==> src/rtl/sensor_tx_pkg.sv <==
// Shared types and constants for the sensor-to-UART arbiter.
package sensor_tx_pkg;

  localparam int N_SENSORS = 8;
  localparam int WORD_W    = 16;
  localparam int ID_W      = 3;

  localparam int HI_MSB = 15;
  localparam int HI_LSB = 8;
  localparam int LO_MSB = 7;
  localparam int LO_LSB = 0;

  localparam logic [7:0] ERR_MAX = 8'd255;

  typedef enum logic [2:0] {
    S_IDLE    = 3'd0,
    S_SEND_HI = 3'd1,
    S_WAIT_HI = 3'd2,
    S_SEND_LO = 3'd3,
    S_WAIT_LO = 3'd4,
    S_RELEASE = 3'd5
  } state_e;

endpackage

==> src/rtl/rr_picker.sv <==
// Single-cycle round-robin search: first set req bit after 'last', wrapping mod 8.
module rr_picker
  import sensor_tx_pkg::*;
(
  input  logic [N_SENSORS-1:0] req,
  input  logic [ID_W-1:0]      last,
  output logic                 hit,
  output logic [ID_W-1:0]      id
);

  logic [ID_W-1:0] idx;

  // Scan from the farthest offset down so the nearest requester is the final winner.
  always_comb begin
    hit = 1'b0;
    id  = '0;
    idx = '0;
    for (int off = N_SENSORS; off >= 1; off--) begin
      idx = last + ID_W'(off);
      if (req[idx]) begin
        hit = 1'b1;
        id  = idx;
      end
    end
  end

endmodule

==> src/rtl/sensor_tx_arbiter.sv <==
// Round-robin arbiter that latches one sensor frame and sends it to the UART as two bytes.
module sensor_tx_arbiter
  import sensor_tx_pkg::*;
#(
  parameter int TIMEOUT_CYCLES = 1_000_000
) (
  input  logic                        clk,
  input  logic                        reset,
  input  logic [N_SENSORS-1:0]        sensor_ready,
  input  logic [N_SENSORS*WORD_W-1:0] sensor_bus,
  output logic [N_SENSORS-1:0]        data_used,
  output logic [7:0]                  tx_byte,
  output logic                        tx_start,
  input  logic                        tx_busy,
  input  logic                        tx_done,
  output logic [ID_W-1:0]             grant_id,
  output logic                        active,
  output logic                        timeout_err,
  output logic [7:0]                  err_count
);

  localparam int WD_W = (TIMEOUT_CYCLES > 2) ? $clog2(TIMEOUT_CYCLES) : 1;
  localparam logic [WD_W-1:0] WD_LIMIT = WD_W'(TIMEOUT_CYCLES - 1);

  function automatic logic [7:0] sat_inc(input logic [7:0] v);
    return (v == ERR_MAX) ? v : v + 8'd1;
  endfunction

  state_e              state_q, state_d;
  logic [ID_W-1:0]     last_q, last_d;
  logic [ID_W-1:0]     grant_q, grant_d;
  logic [WORD_W-1:0]   hold_q, hold_d;
  logic [WD_W-1:0]     wd_q, wd_d;
  logic [7:0]          err_q, err_d;
  logic                terr_q, terr_d;

  logic                pick_hit;
  logic [ID_W-1:0]     pick_id;
  logic                wd_hit;
  logic [WORD_W-1:0]   frames [N_SENSORS];

  always_comb begin
    for (int i = 0; i < N_SENSORS; i++) begin
      frames[i] = sensor_bus[i*WORD_W +: WORD_W];
    end
  end

  rr_picker u_picker (
    .req  (sensor_ready),
    .last (last_q),
    .hit  (pick_hit),
    .id   (pick_id)
  );

  assign wd_hit = (wd_q == WD_LIMIT);

  always_ff @(posedge clk or posedge reset) begin
    if (reset) state_q <= S_IDLE;
    else       state_q <= state_d;
  end

  // tx_done has priority over the watchdog limit in both wait states.
  always_comb begin
    state_d = state_q;
    case (state_q)
      S_IDLE:    if (pick_hit) state_d = S_SEND_HI;
      S_SEND_HI: if (!tx_busy) state_d = S_WAIT_HI;
      S_WAIT_HI: begin
        if (tx_done)     state_d = S_SEND_LO;
        else if (wd_hit) state_d = S_RELEASE;
      end
      S_SEND_LO: if (!tx_busy) state_d = S_WAIT_LO;
      S_WAIT_LO: begin
        if (tx_done || wd_hit) state_d = S_RELEASE;
      end
      S_RELEASE: state_d = S_IDLE;
      default:   state_d = S_IDLE;
    endcase
  end

  always_comb begin
    last_d  = last_q;
    grant_d = grant_q;
    hold_d  = hold_q;
    wd_d    = wd_q;
    err_d   = err_q;
    terr_d  = 1'b0;
    case (state_q)
      S_IDLE: begin
        if (pick_hit) begin
          hold_d  = frames[pick_id];
          grant_d = pick_id;
        end
      end
      S_SEND_HI, S_SEND_LO: wd_d = '0;
      S_WAIT_HI, S_WAIT_LO: begin
        if (!tx_done) begin
          if (wd_hit) begin
            terr_d = 1'b1;
            err_d  = sat_inc(err_q);
          end else begin
            wd_d = wd_q + 1'b1;
          end
        end
      end
      S_RELEASE: last_d = grant_q;
      default: ;
    endcase
  end

  always_ff @(posedge clk or posedge reset) begin
    if (reset) begin
      last_q  <= ID_W'(N_SENSORS - 1);
      grant_q <= '0;
      hold_q  <= '0;
      wd_q    <= '0;
      err_q   <= '0;
      terr_q  <= 1'b0;
    end else begin
      last_q  <= last_d;
      grant_q <= grant_d;
      hold_q  <= hold_d;
      wd_q    <= wd_d;
      err_q   <= err_d;
      terr_q  <= terr_d;
    end
  end

  always_comb begin
    tx_start  = 1'b0;
    tx_byte   = '0;
    data_used = '0;
    case (state_q)
      S_SEND_HI: begin
        tx_start = !tx_busy;
        tx_byte  = hold_q[HI_MSB:HI_LSB];
      end
      S_WAIT_HI: tx_byte = hold_q[HI_MSB:HI_LSB];
      S_SEND_LO: begin
        tx_start = !tx_busy;
        tx_byte  = hold_q[LO_MSB:LO_LSB];
      end
      S_WAIT_LO: tx_byte = hold_q[LO_MSB:LO_LSB];
      S_RELEASE: data_used[grant_q] = 1'b1;
      default: ;
    endcase
  end

  assign active      = (state_q != S_IDLE);
  assign grant_id    = grant_q;
  assign err_count   = err_q;
  assign timeout_err = terr_q;

endmodule
==> config.mk <==
export PLATFORM = asap7
export DESIGN_NAME = sensor_tx_arbiter
export DESIGN_NICKNAME = d
export VERILOG_FILES = /design/src/rtl/sensor_tx_pkg.sv /design/src/rtl/rr_picker.sv /design/src/rtl/sensor_tx_arbiter.sv
export SDC_FILE = /design/constraint.sdc
export NUM_CORES = 1
export LEC_CHECK = 0
export BUFFER_PORTS_ARGS = -buffer_cell BUFx2_ASAP7_75t_R
export CELL_PAD_IN_SITES_DETAIL_PLACEMENT = 1
export CELL_PAD_IN_SITES_GLOBAL_PLACEMENT = 1
export CORE_MARGIN = 1
export CORE_UTILIZATION = 34
export CORNER = BC
export CTS_BUF_LIST = BUFx4_ASAP7_75t_R
export DETAILED_ROUTE_END_ITERATION = 6
export PLACE_DENSITY_LB_ADDON = 0.1
export SYNTH_ARGS = -nofsm -noshare
export SYNTH_HDL_FRONTEND = slang
export SYNTH_SLANG_ARGS = --single-unit
==> constraint.sdc <==
# times in ps, capacitances in fF
create_clock -name clk -period 290 [get_ports clk]
set_input_delay 29 -clock clk [delete_from_list [all_inputs] [get_ports clk]]
set_output_delay 29 -clock clk [all_outputs]
set_load 0.5 [all_outputs]
==> results.toml, run 1 <==
[status]
status = "finished with violations"
violations = "negative setup slack"

[floorplan]
die_w_um = 20.1
rows = 66
start_util_pct = 34.6
fp.coreArea_um2 = 322
ioPinCount = 170
dieHeight_um = 20.1
fp.dieArea_um2 = 405

[clock_tree]
cts_max_path_buffers = 2
ctsHtreeMaxLevel = 2
tritoncts = "done"
cts_made_buffers = 5
cts_num_sinks = 54
root_buffer = "BUFx4"
path_clk_slew_ps = 25
clk_latency_ps = 47

[logic_synthesis]
netlist_instances = 994
yosys-top-cells-area = "DFFASRHQNx1, AO21x1, AND3x1, AND2x2, OA211x2"
synth_area_per_cell_um2 = 0.112
synthArstFlopShare_pct = 100
ys_ff_latch = 54
synth_flop_cell = "DFFASRHQNx1"
ys_seq_area_share_pct = 18.3
syn_area_um2 = 112
synth_warnings = 1
synth_area_leader_cell = "DFFASRHQNx1"
synth_top_area_share_pct = 18.3
synth_cell_types = 42

[sta]
hold_viol = 0
timing.final.crit_share_pct = 119
max_clock_freq_mhz = 2910
slew_viol_final = 0
setup_ws_ps = -53.8
worst_clock_skew_ps = 3.99
slew-limit-headroom_pct = 19.4
report.final.setup_viol = 20
period_minus_slack_ps = 344
worstMarginPinSlew_ps = 258
rsz0062_at_grt = "true"
tns_ps = -896

[worst_setup_path]
rr_startpoint = "last_q[1]"
r2r_end = "hold_q[7]"
critPathCaptureType = "register"
crit_path_max_fanout = 14
r2r_slack_ps = -54
start_kind = "register"
arrival_ps = 388
r2r_cells = 12
critPathKind = "reg2reg"
cp_data_required_time_ps = 334

[worst_hold_path]
hold_end = "state_q[2]"
hold_class = "in2reg"
hp-start = "tx_done"
hold_depth = 3

[finish]
drive_above_1_share_pct = 44.0
layout_commonest_cell = "BUFx2"
antenna_cells = 0
nets = 1406
regArea_um2 = 20.5
final_cell_mix = "BUFx2, AO21x1, BUFx3"
fill_cells = 2280
multi_input_area_um2 = 81.4
area_growth_pct = 24.8

[grt]
grt_pass1_wl_um = 5560
grtUsageTotal_pct = 10.6
grt_pass1_vias = 10093
grt-ovfl-total = 0
grt_start_max_net_pins = 121

[place]
io_buffers = 169
place_hpwl_um = 2820
gp_congestion = 0.585

[routing]
avgViaCountPerCell = 7.72
wl_m3_um = 1800
drc = 0
wl_m4_um = 250
routed_wl_um = 3650
drtPass1Iterations = 4
ant_nets = 0
wl_per_cell_um = 2.61
via_count = 10796
wl_m2_um = 1490
drt_iter0_markers = 281

[job]
drv_cap = 0
[metrics by stage]
step | cell area, um^2 | util, % | setup WS, ps | hold slack [ps] | cells
4_1_cts | 138 | 42.8 | -47.7 | 3.61 | 1389
2_1_floorplan | 115 | - | -28.7 | 30.6 | 1047
3_5_place_dp | 136 | 42.1 | -52.0 | 46.3 | 1373
5_1_grt | 139 | 43.2 | -59.7 | 4.11 | 1399
3_3_place_gp | 136 | 42.1 | -48.9 | 46.3 | 1373
6_report | 139 | 43.2 | -53.8 | 4.79 | 1399
[sequential cells by signal (all words and copies together), names as in the netlist]
| register | count |
|---|---|
| wd_q | 20 |
| hold_q | 16 |
| err_count | 8 |
| grant_id | 3 |
| last_q | 3 |
| state_q | 3 |
| timeout_err | 1 |
[synth_stat cells, types with 2 or more instances]
library cell  instances
AO21x1              113
AND3x1               95
AND2x2               88
OR3x1                86
BUFx2                82
INVx1                67
OA211x2              66
OR4x1                66
DFFASRHQNx1          54
NAND2x1              49
AND4x1               32
OA21x2               23
AO32x1               16
AOI211x1             13
AOI221x1             12
BUFx3                12
XNOR2x2              12
AO211x2              11
NAND3x1              11
NOR2x1               11
OAI21x1              10
OR2x2                10
OAI22x1               8
NOR3x1                7
XOR2x2                7
AOI21x1               6
AO22x1                3
INVx2                 3
AO21x2                2
AO221x1               2
BUFx4f                2
BUFx6f                2
OR3x2                 2
OR5x1                 2
XNOR2x1               2
[worst max-delay path by stage]
stage               start        end  cells past startpoint  slack (ps)
3_5_place_dp    last_q[1]  hold_q[7]                     12         -52
4_1_cts         last_q[1]  hold_q[7]                     13         -48
5_1_grt         last_q[1]  hold_q[7]                     13         -60
2_1_floorplan  state_q[2]   wd_q[19]                     11         -29
3_3_place_gp    last_q[1]  hold_q[7]                     12         -49
6_report        last_q[1]  hold_q[7]                     12         -54
[critical path: stages (launching register included)]
cell	delay, ps
DFFASRHQNx1	49
BUFx10	23
AND2x4	18
XNOR2x2	28
OR3x2	32
OA211x2	34
AO211x2	23
BUFx6f	18
AND4x1	17
OR4x1	25
OR4x1	25
AO32x1	23
AO21x1	16
[timing repair]
action / CTS / global route
endpoints found under the hold margin: 1 / 0
resized for setup: 17 / 6
hold buffers: 1 / 0
pin swaps: 7 / 9
endpoints found under the setup margin: 23 / 24
gates cloned: 1 / 1
setup buffers: 6 / 9
[kinds of logic (layout without fill, tap and decap cells)]
logic type / after synthesis / after routing / share of synthesized area, %
simple gates: 461 / 462 / 38.7
compound gates: 288 / 288 / 30.1
buf+inv: 169 / 388 / 9.78
flops: 54 / 54 / 18.3
xor+xnor: 21 / 21 / 3.04
other cells: 1 / 54 / 0.0392
[layer usage]
metal	vias to the layer above	track usage, %	share of wire, %
M7	-	0	0
M6	0	0	0
M5	0	2.21	3.1
M4	98	2.28	6.8
M3	469	21.8	49
M2	6073	25.1	41
M1	4156	-	-
[area by class of cell]
cell class	instances	share of cell area (%)
multi-input combinational	771	58.4
timing repair buffer	310	19.4
sequential	54	14.7
tap	132	2.76
inverter	70	2.24
tie	54	1.70
clock buffer	5	0.366
clock inverter	3	0.366
Power of run 1 is not shown: default switching activity piles up to over one toggle a cycle in this logic, so the estimate is an artifact.
==> inputs of run 2 (changes only) <==
Clock period 290 ps to 285 ps, I/O delays scaled along.
==> run 2 against run 1 <==
The run still ends with negative setup slack unresolved. Count of clock-buffer cells in the layout stayed put. Flip-flop and latch count unchanged. Register-to-register slack about the same. Hold slack improved by 0.23 ps. Non-clock buffer count rose by 12. Utilization rose by 0.21 points. Via count fell by 1.1%. Critical path type unchanged. Largest cell class unchanged.
==> results.toml, run 2 (synthesis results as in run 1) <==
[worst_setup_path]
crit_buf_inv = 3
crit_top_cell = "BUFx6f"
critPathLaunch = "last_q[1]"
r2r_cells = 13
crit_chain = "BUFx6f, BUFx6f, NAND2x1, OA211x2, OR3x2, OA211x2, AO211x2, BUFx6f, AND4x1, OR4x1, OR4x1, AO32x1, AO21x1"
crit_family = "compound AO/OA/AOI/OAI gates"
critPathCaptureType = "register"
cp_data_required_time_ps = 326
start_kind = "register"
rr_startpoint = "last_q[1]"
crit_path_max_fanout = 14
r2r_end = "hold_q[7]"
cpPeakStageDelay_ps = 45
critPathKind = "reg2reg"
r2r_slack_ps = -54
arrival_ps = 381
critPathSlowestCell = "DFFASRHQNx1"

[finish]
layout_commonest_cell = "BUFx2"
final_cell_mix = "BUFx2, AO21x1, BUFx3"
top_register = "wd_q"
area_growth_pct = 25.4
nets = 1417
largest_reg_flops = 20
fill_cells = 2305
fin_cells = 1409
antenna_cells = 0
drive_above_1_share_pct = 44.6

[sta]
timing.final.crit_share_pct = 119
report.final.setup_viol = 20
tns_ps = -895
worst_clock_skew_ps = 3.44
period_minus_slack_ps = 339
max_clock_freq_mhz = 2950
rsz0062_at_grt = "true"
setup_ws_ps = -54.0
slew-limit-headroom_pct = 47.4
hold_viol = 0
worstMarginPinSlew_ps = 168
slew_viol_final = 0

[place]
place_hpwl_um = 2740
place_inst = 1385
io_buffers = 169
gp_congestion = 0.575
pre_cts_ws_ps = -48.7

[routing]
routed_wl_um = 3520
via_count = 10678
drtPass1Iterations = 4
drt_iter0_markers = 315
drc = 0
ant_nets = 0
wl_per_cell_um = 2.50
avgViaCountPerCell = 7.58

[floorplan]
rows = 66
fp.dieArea_um2 = 405
die_w_um = 20.1
ioPinCount = 170
start_util_pct = 34.6
fp.coreArea_um2 = 322
dieHeight_um = 20.1

[clock_tree]
path_clk_slew_ps = 23
cts_max_path_buffers = 2
tritoncts = "done"
clk_latency_ps = 46
cts_num_sinks = 54
root_buffer = "BUFx4"
cts_made_buffers = 5
ctsHtreeMaxLevel = 2

[grt]
grt_start_max_net_pins = 116
grtUsageTotal_pct = 10.1
grt_pass1_vias = 9947
grt-ovfl-total = 0
grt_pass1_wl_um = 5290

[status]
violations = "negative setup slack"
status = "finished with violations"

[job]
drv_cap = 0

[worst_hold_path]
hold_class = "in2async"
-- run 2: timing repair --
action | in CTS | in global routing
pin swaps | 12 | 15
hold endpoints to repair | 1 | 0
setup endpoints to repair | 29 | 26
hold buffers | 1 | 0
gates cloned | 2 | 4
setup buffers | 2 | 8
gates resized for setup | 10 | 16
-- run 2: metrics by stage --
step / utilization (%) / hold slack [ps] / area, um^2
final: 43.4 / 5.02 / 140
after global routing: 43.4 / 4.03 / 140
after global placement: 42.5 / 45.8 / 137
after floorplan: - / 30.1 / 115
after detailed placement: 42.5 / 46.3 / 137
after CTS: 42.9 / 3.22 / 138
-- run 2: worst max path at each step --
| stage | end | cells past startpoint | slack, ps |
|---|---|---|---|
| detailed placement | hold_q[7] | 13 | -49 |
| finish | hold_q[7] | 13 | -54 |
| global placement | hold_q[7] | 13 | -47 |
| floorplan | wd_q[19] | 11 | -34 |
| CTS | hold_q[7] | 13 | -52 |
| global route | hold_q[7] | 13 | -62 |
-- run 2: final cells by class --
class,count,area [um^2],area share [%]
Clock buffer,5,0.510,0.365
Clock inverter,2,0.160,0.115
Inverter,70,3.12,2.23
Multi-Input combinational cell,770,81.0,57.9
Sequential cell,54,20.5,14.6
Tap cell,132,3.85,2.75
Tie cell,54,2.36,1.69
Timing Repair Buffer,322,28.5,20.4
-- run 2: per-layer routing --
layer / wire [um] / global-route usage (%) / part of all wire (%) / up-vias
M7: 0 / 0 / 0 / -
M6: 0 / 0 / 0 / 0
M5: 128 / 2.44 / 3.6 / 0
M4: 239 / 2.23 / 6.8 / 107
M3: 1710 / 20.5 / 48 / 484
M2: 1450 / 23.7 / 41 / 5909
M1: - / - / - / 4178
Power of run 2 is left out for the same reason.
==> inputs of run 3 (changes only) <==
Settings changed: SYNTH_HIERARCHICAL set to 1, SYNTH_MINIMUM_KEEP_SIZE set to 0.
==> run 3 against run 2 <==
The flow still finishes with violations (negative setup slack). Via count is 32% lower. Register-to-register slack worse by 39 ps. Routed wire length is 35% lower. Utilization is 0.76 points higher. Cell count is 24% lower. Hold slack better by 5.1 ps. Worst setup slack worse by 39 ps. Count of clock-buffer cells in the layout is 1 higher.
==> results.toml, run 3 <==
[worst_setup_path]
cp-endpoint = "hold_q[13]"
start_kind = "register"
r2r_cells = 14
critPathLaunch = "last_q[1]"
critPathKind = "reg2reg"
crit_buf_inv = 3
crit_top_cell = "OA211x2"
critPathCaptureType = "register"
critPathSlowestCell = "DFFASRHQNx1"
r2r_end = "hold_q[13]"
crit_family = "compound AO/OA/AOI/OAI gates"
r2r_slack_ps = -93
cpPeakStageDelay_ps = 49
path_depth = 14
crit_chain = "INVx2, BUFx2, OA21x2, AOI211x1, OR2x2, AO21x1, AO221x1, AO211x2, OA211x2, BUFx10, OA211x2, OR3x1, AND3x1, AOI21x1"
crit_path_max_fanout = 39
rr_startpoint = "last_q[1]"
arrival_ps = 411
cp_data_required_time_ps = 318

[job]
drv_cap = 0

[finish]
regArea_um2 = 20.5
fill_cells = 1639
area_growth_pct = 28.6
top_register = "wd_q"
final_core_util_pct = 44.2
drive_above_1_share_pct = 43.0
largest_reg_flops = 20
antenna_cells = 0
final_cell_mix = "BUFx2, INVx1, NAND2x1"
multi_input_area_um2 = 48.9
layout_commonest_cell = "BUFx2"
nets = 1093

[clock_tree]
tritoncts = "done"
cts_max_path_buffers = 2
ctsHtreeMaxLevel = 2
path_clk_slew_ps = 24
cts_made_buffers = 5
clk_latency_ps = 45
cts_num_sinks = 54
root_buffer = "BUFx4"

[sta]
worst_clock_skew_ps = 3.89
setup_ws_ps = -92.9
max_clock_freq_mhz = 2650
slew-limit-headroom_pct = 74.3
report.final.setup_viol = 22
hold_viol = 0
slew_viol_final = 0
rsz0062_at_grt = "true"
worstMarginPinSlew_ps = 82.1
timing.final.crit_share_pct = 133
period_minus_slack_ps = 378

[routing]
drc = 0
ant_nets = 0
drtPass1Iterations = 3
via_count = 7297
wl_per_cell_um = 2.14
avgViaCountPerCell = 6.85
drt_iter0_markers = 154
routed_wl_um = 2280

[status]
violations = "negative setup slack"
status = "finished with violations"

[logic_synthesis]
yosys-top-cells-area = "DFFASRHQNx1, OA211x2, NAND2x1, INVx1, OR3x1"
netlist_instances = 700
synth_top_area_share_pct = 26.0
synthArstFlopShare_pct = 100
synth_area_leader_cell = "DFFASRHQNx1"
synth_area_per_cell_um2 = 0.113
synthTopCellsByCount = "INVx1, NAND2x1, OA211x2"
ys_ff_latch = 54
synth_most_common_cell = "INVx1"
synth_cell_types = 36
synth_warnings = 33
synth_flop_cell = "DFFASRHQNx1"
syn_area_um2 = 78.8
ys_seq_area_share_pct = 26.0

[floorplan]
fp.dieArea_um2 = 297
ioPinCount = 170
dieHeight_um = 17.2
die_w_um = 17.2
rows = 56
fp.coreArea_um2 = 229
start_util_pct = 34.4

[grt]
grt_pass1_vias = 7258
grt_pass1_wl_um = 3550
grtUsageTotal_pct = 9.04
grt-ovfl-total = 0
grt_start_max_net_pins = 40

[place]
io_buffers = 169
place_hpwl_um = 1920
gp_congestion = 0.552
pre_cts_ws_ps = -90.1

[worst_hold_path]
hold_class = "in2async"
[run 3: cell count changes in the layout (fill, tap and decap cells not counted), sizes merged, moves of 26 or more]
| cell | previous run | this run |
|---|---|---|
| AND2 | 88 | 11 |
| AND3 | 96 | 42 |
| AND4 | 32 | 6 |
| AO21 | 115 | 28 |
| BUF | 327 | 247 |
| INV | 72 | 130 |
| NAND2 | 49 | 88 |
| OR3 | 88 | 59 |
| OR4 | 66 | 11 |
[run 3: worst min-delay path by stage]
stage                     from  depth (start not counted)  slack (ps)      endpoint
finish                   reset                          4          10    hold_q[11]
global route           tx_busy                          3          10    state_q[0]
CTS                      reset                          3           4  err_count[2]
detailed placement   hold_q[9]                          1          42     hold_q[9]
global placement    hold_q[14]                          1          41    hold_q[14]
floorplan              tx_busy                          1          30    state_q[0]
[run 3: logic make-up after synthesis]
| group | share of synthesized area (%) |
|---|---|
| AO/OA/AOI/OAI | 29.5 |
| XOR/XNOR | 2.24 |
| flip-flops | 26.0 |
| buffers and inverters | 12.3 |
| other | 0.0555 |
| AND/OR/NAND/NOR | 30.0 |
[run 3: stage by stage]
step / hold slack, ps / instances / setup TNS [ps] / area [um^2]
after floorplan: 30.1 / 753 / -1300 / 82.9
after global placement: 41.0 / 1051 / -1514 / 99.9
after detailed placement: 41.5 / 1051 / -1556 / 99.9
after CTS: 3.83 / 1064 / -1520 / 101
after global routing: 9.57 / 1066 / -1789 / 101
final: 10.1 / 1066 / -1574 / 101
[run 3: cell type report]
cell class                 count  share of cell area [%]
tie                           54                    2.33
timing repair buffer         241                    19.6
tap                          112                    3.22
clock buffer                   6                   0.604
clock inverter                 2                   0.158
multi-input combinational    469                    48.2
inverter                     128                    5.62
sequential                    54                    20.2
[run 3: repair_timing]
| action | 4_1_cts | 5_1_grt |
|---|---|---|
| gates cloned | 2 | 0 |
| setup buffers | 2 | 1 |
| pin swaps | 7 | 0 |
| hold endpoints to repair | 1 | 1 |
| endpoints found under the setup margin | 22 | 22 |
| resized for setup | 4 | 1 |
| hold buffers | 1 | 1 |
[run 3: worst register-to-register path, delay by kind of cell, from the launching register on]
family                 cells  stage delay [ps]
AND/OR/NAND/NOR            3               68
flip-flops                 1               49
AO/OA/AOI/OAI              8              182
buffers and inverters      3               67
[run 3: metal layers]
metal,routed length [um],GRT usage (%),share of wire (%)
M3,1140,18.9,50
M6,0,0,0
M7,0,0,0
M2,859,19.5,38
M4,178,2.93,7.8
M5,95,2.67,4.2
Power of run 3 is left out for the same reason.
